This run uses the IHP SG13G2 PDK with a modified .lib file. The gates' delay, capacitance and power values were changed, so the results differ from those of the original IHP SG13G2. The other PDK files (.lef, .gds, wire RC) are unchanged.

File: config.mk
export PLATFORM = ihp-sg13g2
export DESIGN_NAME = mac_control_unit_flat
export DESIGN_NICKNAME = d
export VERILOG_FILES = /design/src/rtl/mac_control_unit_if.sv /design/src/rtl/mac_control_unit.sv /design/src/flat_wrapper.sv
export SDC_FILE = /design/constraint.sdc
export NUM_CORES = 1
export LEC_CHECK = 0
export BUFFER_PORTS_ARGS = -buffer_cell sg13g2_buf_2
export CAP_MARGIN = 20
export CORE_MARGIN = 25
export CORE_UTILIZATION = 25
export CTS_CLUSTER_SIZE = 7
export DETAILED_ROUTE_END_ITERATION = 12
export GPL_ROUTABILITY_DRIVEN = 0
export LIB_FILES = /design/modified/sg13g2_stdcell_typ_1p20V_25C.lib
export SYNTH_ARGS = -nofsm -noshare
export SYNTH_HDL_FRONTEND = slang
export SYNTH_SLANG_ARGS = --single-unit
File: constraint.sdc
create_clock -name clk -period 3.5 [get_ports clk]
set_input_delay 0.35 -clock clk [delete_from_list [all_inputs] [get_ports clk]]
set_output_delay 0.35 -clock clk [all_outputs]
set_load 0.03 [all_outputs]
File: src/rtl/mac_control_unit_if.sv
// Signal bundle between mac_control_unit, its host, the operand file and the MAC.
// The slave modport is the controller's view; the master modport is the environment's view.
// With MAC_CTRL_PERF_EN defined, the bundle also carries the perf_cycles counter.
interface mac_control_unit_if #(
  parameter int unsigned LEN_W = 4
);
  // Host control/status
  logic             start;
  logic             op_mode;
  logic [LEN_W-1:0] length;
  logic [7:0]       x_in;
  logic             busy;
  logic             done;
  logic [16:0]      result;
`ifdef MAC_CTRL_PERF_EN
  logic [15:0]      perf_cycles;
`endif
  // Operand file
  logic [LEN_W-1:0] rd_addr;
  logic [7:0]       op_a;
  logic [7:0]       op_b;
  // MAC datapath
  logic [7:0]       mac_in_1;
  logic [7:0]       mac_in_2;
  logic [7:0]       mac_in_add;
  logic             mac_mode;
  logic             mac_mul_sel;
  logic             mac_add_sel;
  logic [16:0]      mac_result;

  modport slave (
`ifdef MAC_CTRL_PERF_EN
    output perf_cycles,
`endif
    input  start, op_mode, length, x_in, op_a, op_b, mac_result,
    output busy, done, result, rd_addr,
    output mac_in_1, mac_in_2, mac_in_add, mac_mode, mac_mul_sel, mac_add_sel
  );

  modport master (
`ifdef MAC_CTRL_PERF_EN
    input  perf_cycles,
`endif
    output start, op_mode, length, x_in, op_a, op_b, mac_result,
    input  busy, done, result, rd_addr,
    input  mac_in_1, mac_in_2, mac_in_add, mac_mode, mac_mul_sel, mac_add_sel
  );
endinterface

File: src/rtl/mac_control_unit.sv
// Sequencer for the 8x8 MAC: issues one term every two cycles (ISSUE/WAIT), then
// captures the 17-bit MAC output and pulses done. Supports sum-of-products (op_mode=0)
// and Horner polynomial evaluation (op_mode=1).
// Optional: define MAC_CTRL_PERF_EN to add the perf_cycles busy-cycle counter.
module mac_control_unit #(
  parameter int unsigned LEN_W = 4
) (
  input logic          clk,
  input logic          reset,
  mac_control_unit_if.slave bus
);

  typedef enum logic [2:0] {StIdle, StIssue, StWait, StCapture, StFinish} state_e;

  localparam logic [LEN_W-1:0] One = LEN_W'(1);

  state_e           state_q, state_d;
  logic [LEN_W-1:0] k_q, k_d;
  logic [LEN_W-1:0] len_q, len_d;
  logic             mode_q, mode_d;
  logic [7:0]       x_q, x_d;
  logic             busy_q, busy_d;
  logic             done_q, done_d;
  logic [16:0]      result_q, result_d;
`ifdef MAC_CTRL_PERF_EN
  logic [15:0]      perf_q, perf_d;
`endif

  // Next-state, operand latching and result capture
  always_comb begin
    state_d  = state_q;
    k_d      = k_q;
    len_d    = len_q;
    mode_d   = mode_q;
    x_d      = x_q;
    result_d = result_q;
    unique case (state_q)
      StIdle: begin
        if (bus.start) begin
          mode_d = bus.op_mode;
          len_d  = bus.length;
          x_d    = bus.x_in;
          k_d    = '0;
          if (bus.length == '0) begin
            // Empty operation completes immediately with a zero result
            result_d = '0;
            state_d  = StFinish;
          end else begin
            state_d = StIssue;
          end
        end
      end
      StIssue: state_d = StWait;
      StWait: begin
        if (k_q < (len_q - One)) begin
          k_d     = k_q + One;
          state_d = StIssue;
        end else begin
          state_d = StCapture;
        end
      end
      StCapture: begin
        result_d = bus.mac_result;
        state_d  = StFinish;
      end
      StFinish: state_d = StIdle;
      default:  state_d = StIdle;
    endcase
    busy_d = (state_d == StIssue) || (state_d == StWait) || (state_d == StCapture);
    done_d = (state_d == StFinish);
  end

`ifdef MAC_CTRL_PERF_EN
  // Busy-cycle counter: cleared on accepted start, saturating, held between operations
  always_comb begin
    perf_d = perf_q;
    if ((state_q == StIdle) && bus.start) begin
      perf_d = '0;
    end else if (busy_q && (perf_q != 16'hFFFF)) begin
      perf_d = perf_q + 16'd1;
    end
  end
`endif

  // Operand file address and MAC drive; everything outside ISSUE is a zero bubble
  always_comb begin
    bus.rd_addr     = '0;
    bus.mac_in_1    = '0;
    bus.mac_in_2    = '0;
    bus.mac_in_add  = '0;
    bus.mac_mul_sel = 1'b0;
    bus.mac_add_sel = 1'b0;
    if (state_q == StIssue) begin
      if (!mode_q) begin
        bus.rd_addr     = k_q;
        bus.mac_in_1    = bus.op_a;
        bus.mac_in_2    = bus.op_b;
        bus.mac_add_sel = (k_q != '0);
      end else begin
        // Horner walks coefficients from the top down
        bus.rd_addr    = len_q - One - k_q;
        bus.mac_in_add = bus.op_a;
        if (k_q != '0) begin
          bus.mac_in_2    = x_q;
          bus.mac_mul_sel = 1'b1;
        end
      end
    end
  end

  assign bus.mac_mode = mode_q;
  assign bus.busy     = busy_q;
  assign bus.done     = done_q;
  assign bus.result   = result_q;
`ifdef MAC_CTRL_PERF_EN
  assign bus.perf_cycles = perf_q;
`endif

  // State and registered outputs
  always_ff @(posedge clk or posedge reset) begin
    if (reset) begin
      state_q  <= StIdle;
      k_q      <= '0;
      len_q    <= '0;
      mode_q   <= 1'b0;
      x_q      <= '0;
      busy_q   <= 1'b0;
      done_q   <= 1'b0;
      result_q <= '0;
`ifdef MAC_CTRL_PERF_EN
      perf_q   <= '0;
`endif
    end else begin
      state_q  <= state_d;
      k_q      <= k_d;
      len_q    <= len_d;
      mode_q   <= mode_d;
      x_q      <= x_d;
      busy_q   <= busy_d;
      done_q   <= done_d;
      result_q <= result_d;
`ifdef MAC_CTRL_PERF_EN
      perf_q   <= perf_d;
`endif
    end
  end

endmodule

File: src/flat_wrapper.sv
// flat-port wrapper written by rule: the top's interface ports become plain ports
module mac_control_unit_flat 
#(
  parameter int unsigned LEN_W = 4
)
  (clk, reset, bus_start, bus_op_mode, bus_length, bus_x_in, bus_op_a, bus_op_b, bus_mac_result, bus_busy, bus_done, bus_result, bus_rd_addr, bus_mac_in_1, bus_mac_in_2, bus_mac_in_add, bus_mac_mode, bus_mac_mul_sel, bus_mac_add_sel);
  mac_control_unit_if #(.LEN_W(LEN_W)) bus_i ();
  input logic clk;
  input logic reset;
  input wire logic [$bits(bus_i.start)-1:0] bus_start;
  input wire logic [$bits(bus_i.op_mode)-1:0] bus_op_mode;
  input wire logic [$bits(bus_i.length)-1:0] bus_length;
  input wire logic [$bits(bus_i.x_in)-1:0] bus_x_in;
  input wire logic [$bits(bus_i.op_a)-1:0] bus_op_a;
  input wire logic [$bits(bus_i.op_b)-1:0] bus_op_b;
  input wire logic [$bits(bus_i.mac_result)-1:0] bus_mac_result;
  output wire logic [$bits(bus_i.busy)-1:0] bus_busy;
  output wire logic [$bits(bus_i.done)-1:0] bus_done;
  output wire logic [$bits(bus_i.result)-1:0] bus_result;
  output wire logic [$bits(bus_i.rd_addr)-1:0] bus_rd_addr;
  output wire logic [$bits(bus_i.mac_in_1)-1:0] bus_mac_in_1;
  output wire logic [$bits(bus_i.mac_in_2)-1:0] bus_mac_in_2;
  output wire logic [$bits(bus_i.mac_in_add)-1:0] bus_mac_in_add;
  output wire logic [$bits(bus_i.mac_mode)-1:0] bus_mac_mode;
  output wire logic [$bits(bus_i.mac_mul_sel)-1:0] bus_mac_mul_sel;
  output wire logic [$bits(bus_i.mac_add_sel)-1:0] bus_mac_add_sel;
  assign bus_i.start = bus_start;
  assign bus_i.op_mode = bus_op_mode;
  assign bus_i.length = bus_length;
  assign bus_i.x_in = bus_x_in;
  assign bus_i.op_a = bus_op_a;
  assign bus_i.op_b = bus_op_b;
  assign bus_i.mac_result = bus_mac_result;
  assign bus_busy = bus_i.busy;
  assign bus_done = bus_i.done;
  assign bus_result = bus_i.result;
  assign bus_rd_addr = bus_i.rd_addr;
  assign bus_mac_in_1 = bus_i.mac_in_1;
  assign bus_mac_in_2 = bus_i.mac_in_2;
  assign bus_mac_in_add = bus_i.mac_in_add;
  assign bus_mac_mode = bus_i.mac_mode;
  assign bus_mac_mul_sel = bus_i.mac_mul_sel;
  assign bus_mac_add_sel = bus_i.mac_add_sel;
  mac_control_unit #(.LEN_W(LEN_W)) u_core (.clk(clk), .reset(reset), .bus(bus_i));
endmodule
File: ihp-sg13g2_excerpts/config.mk
# From ihp-sg13g2/config.mk (excerpt)
# The design's config.mk overrides what is set with ?=.
export DONT_USE_CELLS += \
sg13g2_lgcp_1 \
sg13g2_sighold \
sg13g2_slgcp_1 \
sg13g2_dfrbp_2
export CORE_MARGIN ?= 17.5
export PLACE_DENSITY ?= 0.65
export MIN_ROUTING_LAYER    ?= Metal2
export MAX_ROUTING_LAYER    ?= Metal5
File: ihp-sg13g2_excerpts/tech.lef
# From ihp-sg13g2/lef/sg13g2_tech.lef (excerpt)
LAYER Metal2
  TYPE ROUTING ;
  DIRECTION VERTICAL ;
  PITCH 0.48 ;
  WIDTH 0.20 ;
END Metal2
LAYER Metal3
  TYPE ROUTING ;
  DIRECTION HORIZONTAL ;
  PITCH 0.42 ;
  WIDTH 0.20 ;
END Metal3
LAYER Metal4
  TYPE ROUTING ;
  DIRECTION VERTICAL ;
  PITCH 0.48 ;
  WIDTH 0.20 ;
END Metal4
LAYER Metal5
  TYPE ROUTING ;
  DIRECTION HORIZONTAL ;
  PITCH 0.42 ;
  WIDTH 0.20 ;
END Metal5
# From ihp-sg13g2/lef/sg13g2_stdcell.lef (excerpt)
SITE CoreSite
  CLASS CORE ;
  SIZE 0.48 BY 3.78 ;
END CoreSite
File: ihp-sg13g2_excerpts/setRC.tcl
# From ihp-sg13g2/setRC.tcl (excerpt)
# kohm/um and pF/um, for estimates until the routed wires are extracted.
set_layer_rc -layer Metal2 -resistance 2.53519E-03 -capacitance 1.69121E-04
set_layer_rc -layer Metal3 -resistance 1.54329E-03 -capacitance 1.82832E-04
set_layer_rc -layer Metal4 -resistance 6.31424E-04 -capacitance 1.66454E-04
set_layer_rc -layer Metal5 -resistance 6.84051E-04 -capacitance 8.57431E-05
set_wire_rc -signal -resistance 2.07259E-03 -capacitance 1.73072E-04
set_wire_rc -clock -resistance 2.48603E-03 -capacitance 1.44812E-04
File: ihp-sg13g2_excerpts/modified/cells.lib
/* modified .lib (not the original values) */
/* Excerpt of the modified library that the flow read. Cells: for some kinds of gate, the type with
   the most total area after synthesis of the first run. Some cells of the worst setup path after
   synthesis of the first run are included. Delay tables are given for some arcs of that path, cut
   to the rows and columns near its slews and loads. Of an arc's conditions, only those that set its
   delay on the path are kept. Further tables are examples, with their first few index points only.
   Everything else is left out. */
/* /design/modified/sg13g2_stdcell_typ_1p20V_25C.lib (modified) */
library (sg13g2_stdcell_typ_1p20V_25C) {
  delay_model : table_lookup;
  capacitive_load_unit (1,pf);
  leakage_power_unit : "1pW";
  time_unit : "1ns";
  voltage_unit : "1V";
  input_threshold_pct_fall : 50;
  input_threshold_pct_rise : 50;
  nom_voltage : 1.2;
  output_threshold_pct_fall : 50;
  output_threshold_pct_rise : 50;
  slew_lower_threshold_pct_fall : 20;
  slew_lower_threshold_pct_rise : 20;
  slew_upper_threshold_pct_fall : 80;
  slew_upper_threshold_pct_rise : 80;
  power_lut_template (POWER_7x7ds1) {
    variable_1 : input_transition_time;
    variable_2 : total_output_net_capacitance;
  }
  lu_table_template (TIMING_DELAY_7x7ds1) {
    variable_1 : input_net_transition;
    variable_2 : total_output_net_capacitance;
  }
  power_lut_template (passive_POWER_7x1ds1) {
    variable_1 : input_transition_time;
  }
  cell (sg13g2_a221oi_1) {
    area : 14.5152;
    pin (Y) {
      direction : "output";
      function : "!((A1*A2)+(B1*B2)+C1)";
      timing () {
        related_pin : "A1";
        timing_sense : negative_unate;
        timing_type : combinational;
        when : "(A2 * !B1 * !B2 * !C1)";
        cell_fall (TIMING_DELAY_7x7ds1) {
          index_1 ("0.0966, 0.174, 0.3294, 0.6408");
          index_2 ("0.001, 0.0234");
          values ( \
            "0.152129, 0.33673", \
            "0.194391, 0.403717", \
            "0.256326, 0.51247", \
            "0.343786, 0.677629" \
          );
        }
      }
    }
    pin (A1) {
      direction : "input";
      capacitance : 0.00415317;
    }
    pin (A2) {
      direction : "input";
      capacitance : 0.00420346;
    }
    pin (B1) {
      direction : "input";
      capacitance : 0.00409434;
    }
    pin (B2) {
      direction : "input";
      capacitance : 0.00422883;
    }
    pin (C1) {
      direction : "input";
      capacitance : 0.00399826;
    }
  }
  cell (sg13g2_a22oi_1) {
    area : 10.8486;
    cell_leakage_power : 258.289;
    pin (Y) {
      direction : "output";
      function : "!((A1*A2)+(B1*B2))";
    }
    pin (A1) {
      direction : "input";
      capacitance : 0.00434505;
    }
    pin (A2) {
      direction : "input";
      capacitance : 0.00433397;
    }
    pin (B1) {
      direction : "input";
      capacitance : 0.00425302;
    }
    pin (B2) {
      direction : "input";
      capacitance : 0.00422155;
    }
  }
  cell (sg13g2_and2_1) {
    area : 9.072;
    cell_leakage_power : 293.109;
    pin (X) {
      direction : "output";
      function : "(A*B)";
      timing () {
        related_pin : "A";
        timing_sense : positive_unate;
        timing_type : combinational;
        cell_rise (TIMING_DELAY_7x7ds1) {
          index_1 ("0.0186, 0.0966, 0.174");
          index_2 ("0.001, 0.0234, 0.039");
          values ( \
            "0.0689494, 0.140485, 0.185936", \
            "0.102427, 0.174975, 0.220347", \
            "0.124395, 0.197803, 0.24341" \
          );
        }
      }
    }
    pin (A) {
      direction : "input";
      capacitance : 0.00266969;
    }
    pin (B) {
      direction : "input";
      capacitance : 0.00266293;
    }
  }
  cell (sg13g2_buf_4) {
    area : 14.5152;
    cell_leakage_power : 418.319;
    pin (X) {
      direction : "output";
      function : "A";
      timing () {
        related_pin : "A";
        timing_sense : positive_unate;
        timing_type : combinational;
        cell_rise (TIMING_DELAY_7x7ds1) {
          index_1 ("0.0186, 0.0966, 0.174");
          index_2 ("0.001, 0.0936, 0.156");
          values ( \
            "0.102042, 0.21092, 0.274311", \
            "0.162089, 0.27267, 0.335732", \
            "0.204579, 0.318721, 0.38154" \
          );
        }
      }
    }
    pin (A) {
      direction : "input";
      capacitance : 0.00522003;
    }
  }
  cell (sg13g2_dfrbpq_1) {
    area : 48.9888;
    cell_leakage_power : 1220.13;
    pin (Q) {
      direction : "output";
      function : "IQ";
      timing () {
        related_pin : "CLK";
        timing_sense : non_unate;
        timing_type : rising_edge;
        cell_rise (TIMING_DELAY_7x7ds1) {
          index_1 ("0.0186, 0.0966");
          index_2 ("0.039, 0.0648");
          values ( \
            "0.283413, 0.360314", \
            "0.324353, 0.400871" \
          );
        }
      }
    }
    pin (CLK) {
      direction : "input";
      capacitance : 0.00312974;
      internal_power () {
        rise_power (passive_POWER_7x1ds1) {
          index_1 ("0.0186, 0.0966, 0.174");
          values ( \
            "0.00718042, 0.00692933, 0.00694648" \
          );
        }
      }
    }
    pin (D) {
      direction : "input";
      capacitance : 0.00160417;
    }
    pin (RESET_B) {
      direction : "input";
      capacitance : 0.00574793;
    }
    ff (IQ,IQN) {
      clear : "RESET_B'";
      clocked_on : "CLK";
      next_state : "D";
    }
  }
  cell (sg13g2_inv_1) {
    area : 5.4432;
    cell_leakage_power : 90.7246;
    pin (Y) {
      direction : "output";
      function : "!(A)";
      timing () {
        related_pin : "A";
        timing_sense : negative_unate;
        timing_type : combinational;
        cell_rise (TIMING_DELAY_7x7ds1) {
          index_1 ("0.0186, 0.0966");
          index_2 ("0.001, 0.0234, 0.039");
          values ( \
            "0.0201534, 0.083199, 0.125574", \
            "0.0390367, 0.124831, 0.168895" \
          );
        }
      }
    }
    pin (A) {
      direction : "input";
      capacitance : 0.00329757;
    }
  }
  cell (sg13g2_mux2_1) {
    area : 18.144;
    cell_leakage_power : 305.46;
    pin (X) {
      direction : "output";
      function : "(!S*A0)+(S*A1)";
      timing () {
        related_pin : "S";
        timing_sense : negative_unate;
        timing_type : combinational;
        when : "(A0 * !A1)";
        cell_fall (TIMING_DELAY_7x7ds1) {
          index_1 ("0.174, 0.3294");
          index_2 ("0.001, 0.0234, 0.039");
          values ( \
            "0.361407, 0.484616, 0.55268", \
            "0.418472, 0.541857, 0.609734" \
          );
        }
      }
      internal_power () {
        related_pin : "S";
        rise_power (POWER_7x7ds1) {
          index_1 ("0.0186, 0.0966");
          index_2 ("0.001, 0.0234");
          values ( \
            "0.00735218, 0.00766047", \
            "0.0072782, 0.00757085" \
          );
        }
      }
    }
    pin (A0) {
      direction : "input";
      capacitance : 0.00364252;
    }
    pin (A1) {
      direction : "input";
      capacitance : 0.00377884;
    }
    pin (S) {
      direction : "input";
      capacitance : 0.00661591;
    }
  }
  cell (sg13g2_nand3_1) {
    area : 9.072;
    cell_leakage_power : 197.038;
    pin (Y) {
      direction : "output";
      function : "!(A*B*C)";
      timing () {
        related_pin : "A";
        timing_sense : negative_unate;
        timing_type : combinational;
        cell_rise (TIMING_DELAY_7x7ds1) {
          index_1 ("0.0186, 0.0966, 0.174");
          index_2 ("0.001, 0.0234, 0.039");
          values ( \
            "0.0281805, 0.0983259, 0.145889", \
            "0.0542236, 0.145605, 0.194697", \
            "0.0671468, 0.183175, 0.237925" \
          );
        }
      }
      internal_power () {
        related_pin : "C";
        rise_power (POWER_7x7ds1) {
          index_1 ("0.0186, 0.0966");
          index_2 ("0.001, 0.0234");
          values ( \
            "0.00225852, 0.00226996", \
            "0.00205463, 0.0021675" \
          );
        }
      }
    }
    pin (A) {
      direction : "input";
      capacitance : 0.00339813;
    }
    pin (B) {
      direction : "input";
      capacitance : 0.0035512;
    }
    pin (C) {
      direction : "input";
      capacitance : 0.00351542;
    }
  }
  cell (sg13g2_nor2_1) {
    area : 7.2576;
    cell_leakage_power : 180.773;
    pin (Y) {
      direction : "output";
      function : "!(A+B)";
      timing () {
        related_pin : "B";
        timing_sense : negative_unate;
        timing_type : combinational;
        cell_rise (TIMING_DELAY_7x7ds1) {
          index_1 ("0.0186, 0.0966, 0.174");
          index_2 ("0.0234, 0.039");
          values ( \
            "0.193067, 0.296674", \
            "0.233666, 0.337388", \
            "0.271916, 0.377118" \
          );
        }
      }
    }
    pin (A) {
      direction : "input";
      capacitance : 0.0031319;
    }
    pin (B) {
      direction : "input";
      capacitance : 0.00300663;
    }
  }
  cell (sg13g2_o21ai_1) {
    area : 9.072;
    cell_leakage_power : 326.731;
    pin (Y) {
      direction : "output";
      function : "!((A1+A2)*B1)";
      timing () {
        related_pin : "A1";
        timing_sense : negative_unate;
        timing_type : combinational;
        cell_rise (TIMING_DELAY_7x7ds1) {
          index_1 ("0.0186, 0.0966");
          index_2 ("0.001, 0.0234, 0.039");
          values ( \
            "0.0755309, 0.252699, 0.374012", \
            "0.107744, 0.289316, 0.410949" \
          );
        }
      }
    }
    pin (A1) {
      direction : "input";
      capacitance : 0.00488875;
    }
    pin (A2) {
      direction : "input";
      capacitance : 0.00484387;
    }
    pin (B1) {
      direction : "input";
      capacitance : 0.00465396;
    }
  }
  cell (sg13g2_or3_1) {
    area : 12.7008;
    cell_leakage_power : 280.423;
    pin (X) {
      direction : "output";
      function : "(A+B+C)";
      timing () {
        related_pin : "A";
        timing_sense : positive_unate;
        timing_type : combinational;
        cell_rise (TIMING_DELAY_7x7ds1) {
          index_1 ("0.0186, 0.0966, 0.174");
          index_2 ("0.001, 0.0234");
          values ( \
            "0.0645564, 0.132197", \
            "0.105442, 0.173477", \
            "0.133239, 0.202366" \
          );
        }
      }
    }
    pin (A) {
      direction : "input";
      capacitance : 0.00295742;
    }
    pin (B) {
      direction : "input";
      capacitance : 0.0028815;
    }
    pin (C) {
      direction : "input";
      capacitance : 0.00273951;
    }
  }
  cell (sg13g2_xnor2_1) {
    area : 14.5152;
    cell_leakage_power : 272.674;
    pin (Y) {
      direction : "output";
      function : "!(A^B)";
    }
    pin (A) {
      direction : "input";
      capacitance : 0.00624019;
    }
    pin (B) {
      direction : "input";
      capacitance : 0.00564802;
    }
  }
  cell (sg13g2_xor2_1) {
    area : 14.5152;
    pin (X) {
      direction : "output";
      function : "(A^B)";
      timing () {
        related_pin : "B";
        timing_sense : positive_unate;
        timing_type : combinational;
        when : "!A";
        cell_fall (TIMING_DELAY_7x7ds1) {
          index_1 ("0.0186, 0.0966");
          index_2 ("0.001, 0.0234");
          values ( \
            "0.101206, 0.177345", \
            "0.140222, 0.218167" \
          );
        }
      }
    }
    pin (A) {
      direction : "input";
      capacitance : 0.00637725;
    }
    pin (B) {
      direction : "input";
      capacitance : 0.00570053;
    }
  }
}
# results with the modified .lib
* Word level (Yosys, flattened, before mapping) *
Cells that the tools add are included.
W data, S select, Z words.

storage, ports and cells
  register bits = 39
  logic and storage cells = 56

cells by class
  add/sub/neg operators = 3
  magnitude comparators = 1
  equality and inequality tests = 10
  mux-type cells = 24
  reduce and logical (&&, ||, !) cells = 10

operators by type and width
  kind                   number
  $mux W8                7
  $mux W17               2
  $pmux W17 S2           1
  $mux W4                4
  $eq A3 B2 Y1 const B   4
  $pmux W3 S4            1
  $pmux W4 S2            1
  $eq A3 B1 Y1 const B   2
  $mux W3                2
  $reduce_and A3 Y1      2
  $mux W1                5
  $add A4 B1 Y4 const B  1
  $logic_not A4 Y1       1
  $lt A4 B4 Y1           1
  $ne A2 B1 Y1 const B   2
  $reduce_bool A2 Y1     2
  $reduce_bool A4 Y1     1
  $sub A4 B1 Y4 const B  1
  $sub A4 B4 Y4          1
  $eq A3 B3 Y1 const B   1
  $logic_not A3 Y1       1
  $logic_or A1 B1 Y1     2
  $mux W2                1
  $ne A2 B2 Y1 const B   1
  $reduce_and A2 Y1      1

* Depth between registers and ports, before layout *
Gate-level depths: netlist of the first run.

  word-level depth = 7
  depth in mapped cells = 7

* Worst setup path after synthesis of the first run *
Ideal clock, no wire load.

  path kind = register -> output
  from = register u_core.k_q[2]
  to = output bus_rd_addr[3]
  arrival time = 1,533 ps
  required time = 3,150 ps
  setup slack = 1,617 ps
  cell stages (with the launch flop) = 6
  buffers on the path = 0
  path through = dfrbpq_1 > a221oi_1 > nor4_1 > mux2_1 > xor2_1 > nor2_1

between the ends
  word-level cells in the longest chain between the ends = 3

ends and longest elaborated chain
  item                    line                     RTL
  start, declared         mac_control_unit.sv:18   logic [LEN_W-1:0] k_q, k_d;
  start signal, assigned  mac_control_unit.sv:135  k_q <= k_d;
  $sub A4 B4 Y4           mac_control_unit.sv:101  bus.rd_addr = len_q - One - k_q;
  $mux W4                 mac_control_unit.sv:94   if (!mode_q) begin
  $mux W4                 mac_control_unit.sv:93   if (state_q == StIssue) begin
  end, declared           flat_wrapper.sv:20       output wire logic [$bits(bus_i.rd_addr)-1:0] bus_rd_addr;

No other way between the ends.

* Worst setup path in the final report of the first run *
Same ends and word-level chain as after synthesis.

* Cells and area after synthesis of the first run, for the excerpt's cell types *
cells by type
  cell                           number  total area (µm²)
  dfrbpq_1                       38      1,861.6
  mux2_1                         14      254.0
  nand3_1                        25      226.8
  o21ai_1                        24      217.7
  and2_1                         20      181.4
  nor2_1                         19      137.9
  inv_1                          25      136.1
  a22oi_1                        10      108.5
  xnor2_1                        6       87.1
  a221oi_1                       4       58.1
  buf_4                          4       58.1
  or3_1                          3       38.1
  xor2_1                         1       14.5
  types not in the excerpt (16)  44      419.1
  total                          237     3,799.0

* Cell delays on the worst setup path before layout of the first run *
Ideal clock, no wire load.

launch
  path kind = register -> output
  launch clock arrival = 0.0000 ns

arcs
  cell      timing arc  edges         slew at the input (ns)  fanout  output load (pF)  cell delay (ns)  arrival at the output (ns)
  dfrbpq_1  CLK to Q    rise to rise  0.0000                  10      0.0405            0.2780           0.2780
  a221oi_1  A1 to Y     rise to fall  0.1835                  1       0.0030            0.2176           0.4956
  nor4_1    C to Y      fall to rise  0.1662                  1       0.0067            0.2377           0.7333
  mux2_1    S to X      rise to fall  0.2120                  1       0.0056            0.4007           1.1340
  xor2_1    B to X      fall to fall  0.0818                  1       0.0029            0.1395           1.2736
  nor2_1    B to Y      fall to rise  0.0621                  1       0.0300            0.2596           1.5331

end of the path
  arrival time = 1.5331 ns
  required time = 3.1500 ns
  setup slack = 1.6169 ns

# results with the modified .lib
==> results of run 1 <==
==> cell type report <==
class                      instances  area, sq um  area share [%]
clock buffer                       9        130.6           2.685
clock inverter                     2        10.89          0.2237
inverter                          26        143.3           2.946
multi-input combinational        162         1686           34.64
sequential                        38         1862           38.25
timing repair buffer             118         1034           21.25
==> sequential cells by signal (all words and copies together) (netlist names) <==
| register | count |
|---|---|
| u_core.bus.done | 1 |
| u_core.state_q | 2 |
| u_core.k_q | 4 |
| u_core.len_q | 4 |
| u_core.bus.mac_mode | 1 |
| u_core.x_q | 8 |
| u_core.bus.result | 17 |
| u_core.bus.busy | 1 |
==> path summary, 6_finish.rpt <==
| kind | start | endpoint | slack, ps |
|---|---|---|---|
| worst max-delay path | u_core.k_q[2] | bus_rd_addr[3] | 890 |
| worst min-delay path | bus_mac_result[12] | u_core.bus.result[12] | 180 |
| worst max register to register | u_core.k_q[1] | u_core.k_q[2] | 1680 |
| worst min register to register | u_core.bus.result[2] | u_core.bus.result[2] | 340 |
| max in group asynchronous | reset | u_core.k_q[3] | 2290 |
| min in group asynchronous | reset | u_core.bus.result[13] | 350 |
==> stage by stage <==
stage	instance area [sq um]	instances
after global placement	4725	344
final	4866	355
after floorplan	3799	237
after CTS	4866	355
after detailed placement	4725	344
after global routing	4866	355
==> where the power goes <==
| part | internal (uW) | total (uW) | switching, uW |
|---|---|---|---|
| combinational | 261 | 842 | 580 |
| sequential | 562 | 679 | 117 |
| clock | 54.1 | 169 | 114 |
| total | 877 | 1690 | 811 |
==> cell usage in the layout, fill, tap and decap left out, drive strengths merged, types with 2 or more instances in the layout <==
cell type  count
inv           28
nor2b          4
nand2b         6
nand2          8
nor3           5
a21oi          4
mux2          15
nand3         25
and3           3
nor4           2
a221oi         4
or3            3
dfrbpq        38
a22oi         10
xnor2          6
and2          20
nor2          19
o21ai         24
buf          127
==> worst register-to-register path, stage delays in order, from the launching register on <==
cell,delay (ps)
dfrbpq_1,270
buf_1,240
nand3b_1,140
a221oi_1,280
or3_1,190
o21ai_1,150
nand3_1,110
mux2_1,320
==> cell families after synthesis <==
family	synth area share, %
and+or+nand+nor	23.07
AOI/OAI and AO/OA	11.40
DFF	49.00
buffers and inverters	6.639
muxes	7.212
xor gates and xnor gates	2.675
==> routing by layer <==
metal   routed length (um)  share of wire (%)
Metal5                   0                  0
Metal4                  74               0.75
Metal3                4938                 50
Metal2                4842                 49
==> impl_metrics.env, run 1 <==
export IMPL_nFillCells=1014
export IMPL_numCtsBuffers=9
export IMPL_hpwlAfterDp_um=8169
export IMPL_metal3_usage_pct=7.981
export IMPL_hold_depth=3
export IMPL_vias=1971
export IMPL_clk_latency_ps=380
export IMPL_fin_ws_ps=885.5
export IMPL_ctsHoldBuffers=0
export IMPL_worst_ep_required_time_ps=3150
export IMPL_synth_top_cells_by_count="38 x dfrbpq_1, 25 x inv_1, 25 x nand3_1, 24 x o21ai_1, 20 x and2_1"
export IMPL_yosysMostFrequentCell="dfrbpq_1"
export IMPL_rr_worst_depth=7
export IMPL_synth_warning_count=1
export IMPL_netlist_instances=237
export IMPL_path_max_fanout=8
export IMPL_synth_ff_type="dfrbpq_1"
export IMPL_first_pass_iters=4
export IMPL_hp_class="in -> reg"
export IMPL_antenna_cells=0
export IMPL_p_leak_uw=1.263
export IMPL_wire_per_inst_um=27.76
export IMPL_crit_path_cell_trace="buf_1 -> a221oi_1 -> nor4_1 -> mux2_1 -> xor2_1 -> nor2_1 -> buf_2"
export IMPL_fmax_ghz=0.3825
export IMPL_grt_pass1_vias=2094
export IMPL_critPathBufInv=2
export IMPL_hold_ws_ps=182.0
export IMPL_finalClockSkew_ps=9.652
export IMPL_taps=0
export IMPL_layout_drive_gt1_share_pct=31.55
export IMPL_ir_drop_v=0.004383
export IMPL_yosysSeqAreaShare_pct=49.00
export IMPL_critPathKind="reg -> out"
export IMPL_drc=0
export IMPL_grt_use_metal4_pct=0
export IMPL_cts_setup_buffers=0
export IMPL_drt_total_wl_um=9855
export IMPL_start_util_pct=25.66
export IMPL_io_buffers=98
export IMPL_fin_setup_tns_ps=0
export IMPL_start_kind="flop"
export IMPL_cts_root_buf="buf_4"
export IMPL_synth_area_top_cells="dfrbpq_1 49%, mux2_1 6.7%, nand3_1 6.0%"
export IMPL_drtIter0Drc=67
export IMPL_cap_violations=0
export IMPL_worst_endpoint_arrival_ps=2260
export IMPL_syn_area_sq_mm=0.003799
export IMPL_antenna_found_initial=0
export IMPL_grt_max_degree=9
export IMPL_status="finished, final reports clean"
export IMPL_postLayoutCoreUtil_pct=32.87
export IMPL_cts_resized=0
export IMPL_cellPowerDensity_mw_per_mm2=347.2
export IMPL_place_ws_ps=1294
export IMPL_clock_sinks=38
export IMPL_ant_nets=0
export IMPL_power_uw=1689
export IMPL_viasPerCell=5.552
export IMPL_hold_viol=0
export IMPL_max_stage_delay_ps=410
export IMPL_end_kind="output pin"
export IMPL_drv_fanout=0
export IMPL_slew_viol_final=0
export IMPL_coreArea_sq_mm=0.01481
export IMPL_layout_min_cycle_time_ps=2614
export IMPL_htree_levels=3
export IMPL_post_route_period_util_pct=74.70
export IMPL_worst_path_stages=7
export IMPL_critPathSlowestCell="mux2_1"
export IMPL_relSlewSlack_pct=80.39
export IMPL_synth_cell_types=29
export IMPL_syn_area_per_cell_sq_um=16.03
export IMPL_synth_nets=286
export IMPL_path_clk_slew_ps=70
export IMPL_die_h_um=173.3
export IMPL_ios=99
export IMPL_metal2_usage_pct=9.707
export IMPL_finalNetCount=404
export IMPL_grt_setup_unrepaired="no"
export IMPL_clk_path_buf_depth=2
export IMPL_area_delta_synth_final_pct=28.08
export IMPL_die_x_um=173.3
export IMPL_crit_family="buffers and inverters"
export IMPL_grt_usage_pct=4.385
export IMPL_grt_pass1_wl_um=14690
export IMPL_tightest_slew_ps=491.8
export IMPL_synth_top_area_share_pct=49.00
export IMPL_yosysTopAreaCell="dfrbpq_1"
export IMPL_die_area_sq_mm=0.03002
export IMPL_fp_row_count=32
export IMPL_grt_overflow_total=0
export IMPL_synth_seq_cells=38
export IMPL_setup_violations=0
export IMPL_cts_tree="built"
export IMPL_gr_max_usage_layer="Metal2"
No activity file was read; power rests on OpenSTA's default activity.
==> run 2: changes to the inputs <==
clock period = 2.4 ns   (was 3.5 ns; I/O delays follow)
# results with the modified .lib
==> impl_metrics.env, run 2 (synthesis results as in run 1) <==
export IMPL_cellPowerDensity_mw_per_mm2=503.6
export IMPL_p_leak_uw=1.264
export IMPL_die_x_um=173.3
export IMPL_clk_latency_ps=370
export IMPL_fin_setup_tns_ps=0
export IMPL_worst_ep_required_time_ps=2160
export IMPL_end_kind="output pin"
export IMPL_vias=1995
export IMPL_coreArea_sq_mm=0.01481
export IMPL_path_max_fanout=7
export IMPL_relSlewSlack_pct=80.60
export IMPL_grt_usage_pct=4.449
export IMPL_mostFrequentLayoutCells="100 x buf_2, 38 x dfrbpq_1, 27 x inv_1"
export IMPL_start_util_pct=25.66
export IMPL_die_area_sq_mm=0.03002
export IMPL_ir_drop_v=0.006759
export IMPL_setup_violations=0
export IMPL_htree_levels=3
export IMPL_hp_class="in -> reg"
export IMPL_largest_reg_flops=17
export IMPL_grt_setup_unrepaired="no"
export IMPL_status="finished, final reports clean"
export IMPL_nFillCells=995
export IMPL_taps=0
export IMPL_worst_endpoint_arrival_ps=1990
export IMPL_r2r_slack_ps=590
export IMPL_grt_pass1_vias=2157
export IMPL_layout_min_cycle_time_ps=2226
export IMPL_final_cell_area_sq_mm=0.004915
export IMPL_critPathKind="reg -> out"
export IMPL_hold_viol=0
export IMPL_finalClockSkew_ps=5.710
export IMPL_hpwlAfterDp_um=8417
export IMPL_tightest_slew_ps=486.5
export IMPL_placed_area_sq_mm=0.004750
export IMPL_viasPerCell=5.557
export IMPL_wire_per_inst_um=27.71
export IMPL_finalNetCount=408
export IMPL_fp_row_count=32
export IMPL_slew_viol_final=0
export IMPL_first_pass_iters=4
export IMPL_layout_drive_gt1_share_pct=32.31
export IMPL_antenna_cells=0
export IMPL_path_clk_slew_ps=70
export IMPL_drt_total_wl_um=9947
export IMPL_antenna_found_initial=0
export IMPL_power_uw=2475
export IMPL_drc=0
export IMPL_cap_violations=0
export IMPL_grt_max_degree=9
export IMPL_io_buffers=98
export IMPL_fmax_ghz=0.4493
export IMPL_drv_fanout=0
export IMPL_drtIter0Drc=78
export IMPL_ios=99
export IMPL_grt_overflow_total=0
export IMPL_die_h_um=173.3
export IMPL_layout_commonest_cell="buf_2"
export IMPL_numCtsBuffers=9
export IMPL_start_kind="flop"
export IMPL_post_route_period_util_pct=92.74
export IMPL_clock_sinks=38
export IMPL_cts_tree="built"
export IMPL_grt_pass1_wl_um=15090
export IMPL_area_delta_synth_final_pct=29.37
export IMPL_ant_nets=0
export IMPL_ctsHoldBuffers=0
export IMPL_cts_root_buf="buf_4"
export IMPL_clk_path_buf_depth=2
## run 2: layer usage
layer / vias to the layer above / wire [um] / GRT usage (%)
Metal1: 1084 / - / -
Metal2: 888 / 4968 / 9.940
Metal3: 23 / 4905 / 8.027
Metal4: 0 / 73 / 0
Metal5: - / 0 / 0
## run 2: critical path, cell delays in order (launching register included)
cell      delay [ps]
dfrbpq_1         280
nand2b_2         160
a221oi_1         170
nor4_2           200
mux2_1           380
xor2_1           140
nor2_1            90
buf_2            200
## run 2: power breakdown
part,switching [uW],internal (uW)
Sequential,175,820
Clock,155,78.8
Combinational,857,389
Total,1190,1290
## run 2: cell type report
type / count / area (sq um) / share of cell area [%]
Clock inverter: 2 / 10.89 / 0.2215
Inverter: 26 / 143.3 / 2.916
Timing Repair Buffer: 122 / 1067 / 21.71
Multi-Input combinational cell: 162 / 1702 / 34.63
Sequential cell: 38 / 1862 / 37.87
Clock buffer: 9 / 130.6 / 2.658
## run 2: final timing paths
path	from	to	cells after the start
setup / recovery	u_core.k_q[0]	bus_rd_addr[3]	7
hold / removal	bus_mac_result[5]	u_core.bus.result[5]	3
setup reg to reg	u_core.k_q[1]	u_core.k_q[2]	7
hold reg to reg	u_core.bus.result[2]	u_core.bus.result[2]	2
max in group asynchronous	reset	u_core.bus.result[12]	4
min in group asynchronous	reset	u_core.x_q[1]	2
## run 2: metrics by stage
stage	setup slack (ps)	util (%)	hold WS, ps	instances
2_1_floorplan	626.9	-	360.1	237
3_3_place_gp	500.2	32.08	315.6	347
3_5_place_dp	468.2	32.08	326.1	347
4_1_cts	60.86	33.04	67.90	358
5_1_grt	15.54	33.20	55.41	359
6_report	174.3	33.20	83.18	359
## run 2: timing repair
item                                    CTS  global route
endpoints found under the setup margin    0             1
gates resized for setup                   0             2
setup buffers                             0             1
==> run 3: changes to the inputs <==
clock period = 2.7 ns   (was 2.4 ns; I/O delays follow)
# results with the modified .lib
==> impl_metrics.env, run 3 (synthesis results as in run 1) <==
export IMPL_dp_cells=346
export IMPL_endpoint="bus_rd_addr[3]"
export IMPL_drtIter0Drc=59
export IMPL_grt_pass1_vias=2159
export IMPL_hpwlAfterDp_um=8391
export IMPL_grt_overflow_total=0
export IMPL_worst_endpoint_arrival_ps=2110
export IMPL_finalNetCount=406
export IMPL_start_kind="flop"
export IMPL_reg2reg_from="u_core.k_q[1]"
export IMPL_drt_total_wl_um=9890
export IMPL_tightest_slew_ps=463.6
export IMPL_antenna_found_initial=0
export IMPL_rr_endpoint="u_core.k_q[2]"
export IMPL_r2r_slack_ps=790
export IMPL_drv_fanout=0
export IMPL_die_area_sq_mm=0.03002
export IMPL_cap_violations=0
export IMPL_cts_root_buf="buf_4"
export IMPL_fmax_ghz=0.4209
export IMPL_path_max_fanout=7
export IMPL_hp_class="in -> reg"
export IMPL_critPathKind="reg -> out"
export IMPL_cts_resized=0
export IMPL_status="finished, final reports clean"
export IMPL_place_ws_ps=739.5
export IMPL_fp_row_count=32
export IMPL_io_buffers=98
export IMPL_clk_latency_ps=370
export IMPL_grt_setup_unrepaired="no"
export IMPL_drc=0
export IMPL_path_clk_slew_ps=60
export IMPL_wire_per_inst_um=27.70
export IMPL_clock_sinks=38
export IMPL_grt_usage_pct=4.404
export IMPL_cellPowerDensity_mw_per_mm2=447.6
export IMPL_start_util_pct=25.66
export IMPL_grt_pass1_wl_um=14980
export IMPL_hold_viol=0
export IMPL_mostFrequentLayoutCells="98 x buf_2, 38 x dfrbpq_1, 27 x inv_1"
export IMPL_placed_area_sq_mm=0.004739
export IMPL_die_h_um=173.3
export IMPL_taps=0
export IMPL_vias=2017
export IMPL_fin_setup_tns_ps=0
export IMPL_ios=99
export IMPL_viasPerCell=5.650
export IMPL_cp_startpoint="u_core.k_q[0]"
export IMPL_finalClockSkew_ps=2.712
export IMPL_numCtsBuffers=9
export IMPL_end_kind="output pin"
export IMPL_post_route_period_util_pct=88.00
export IMPL_ctsHoldBuffers=0
export IMPL_cts_setup_buffers=0
export IMPL_layout_min_cycle_time_ps=2376
export IMPL_grt_max_degree=9
export IMPL_die_x_um=173.3
export IMPL_postLayoutCoreUtil_pct=32.97
export IMPL_rr_worst_depth=7
export IMPL_p_leak_uw=1.261
export IMPL_ant_nets=0
export IMPL_setup_violations=0
export IMPL_largest_reg_flops=17
export IMPL_ir_drop_v=0.01088
export IMPL_fin_ws_ps=324.0
export IMPL_layout_commonest_cell="buf_2"
export IMPL_coreArea_sq_mm=0.01481
export IMPL_clk_path_buf_depth=2
export IMPL_worst_ep_required_time_ps=2430
export IMPL_final_cells=357
export IMPL_slew_viol_final=0
export IMPL_layout_drive_gt1_share_pct=31.37
export IMPL_relSlewSlack_pct=81.51
export IMPL_area_delta_synth_final_pct=28.46
export IMPL_antenna_cells=0
export IMPL_final_cell_area_sq_mm=0.004881
export IMPL_htree_levels=3
export IMPL_cts_tree="built"
export IMPL_first_pass_iters=4
-- run 3: changes by cell type in the layout (fill, tap and decap cells not counted), sizes merged --
| cell | change |
|---|---|
| buf | -2 |
-- run 3: how the worst min path moves through the flow --
stage | depth (start not counted) | from | slack, ps | endpoint
2_1_floorplan | 2 | u_core.k_q[3] | 360 | u_core.k_q[3]
3_3_place_gp | 2 | u_core.bus.result[2] | 320 | u_core.bus.result[2]
3_5_place_dp | 2 | u_core.bus.result[10] | 320 | u_core.bus.result[10]
4_1_cts | 3 | bus_mac_result[9] | 90 | u_core.bus.result[9]
5_1_grt | 3 | bus_mac_result[3] | 70 | u_core.bus.result[3]
6_report | 3 | bus_mac_result[9] | 110 | u_core.bus.result[9]
-- run 3: power by group --
group          switching, uW  internal, uW
sequential               153           729
combinational            752           339
clock                    141          70.1
-- run 3: layout make-up --
cell class / count / area (sq um)
repair buffers: 120 / 1049
clock inverters: 2 / 10.89
flip-flops and latches: 38 / 1862
inverters: 26 / 143.3
multi-input cells: 162 / 1686
fillers: 1010 / 9925
clock buffers: 9 / 130.6
-- run 3: critical path, cell delays in order, from the launching register on --
cell and delay [ps]:
dfrbpq_1 290, nand2b_1 170, a221oi_1 180, nor4_1 250, mux2_1 410, xor2_1 150, nor2_1 90, buf_2 210
-- run 3: routing by layer --
layer   GRT usage (%)  vias to the layer above  wire length [um]
Metal5              0                        -                 0
Metal4              0                        0                68
Metal3          7.743                       18              4815
Metal2          10.10                      925              5006
Metal1              -                     1074                 -
-- run 3: through the flow --
step                      hold slack (ps)  total power, uW
after detailed placement            323.6             2001
after floorplan                     360.1             1658
after global routing                69.34             2359
after CTS                           91.00             2216
after global placement              318.0             1975
final                               109.2             2185
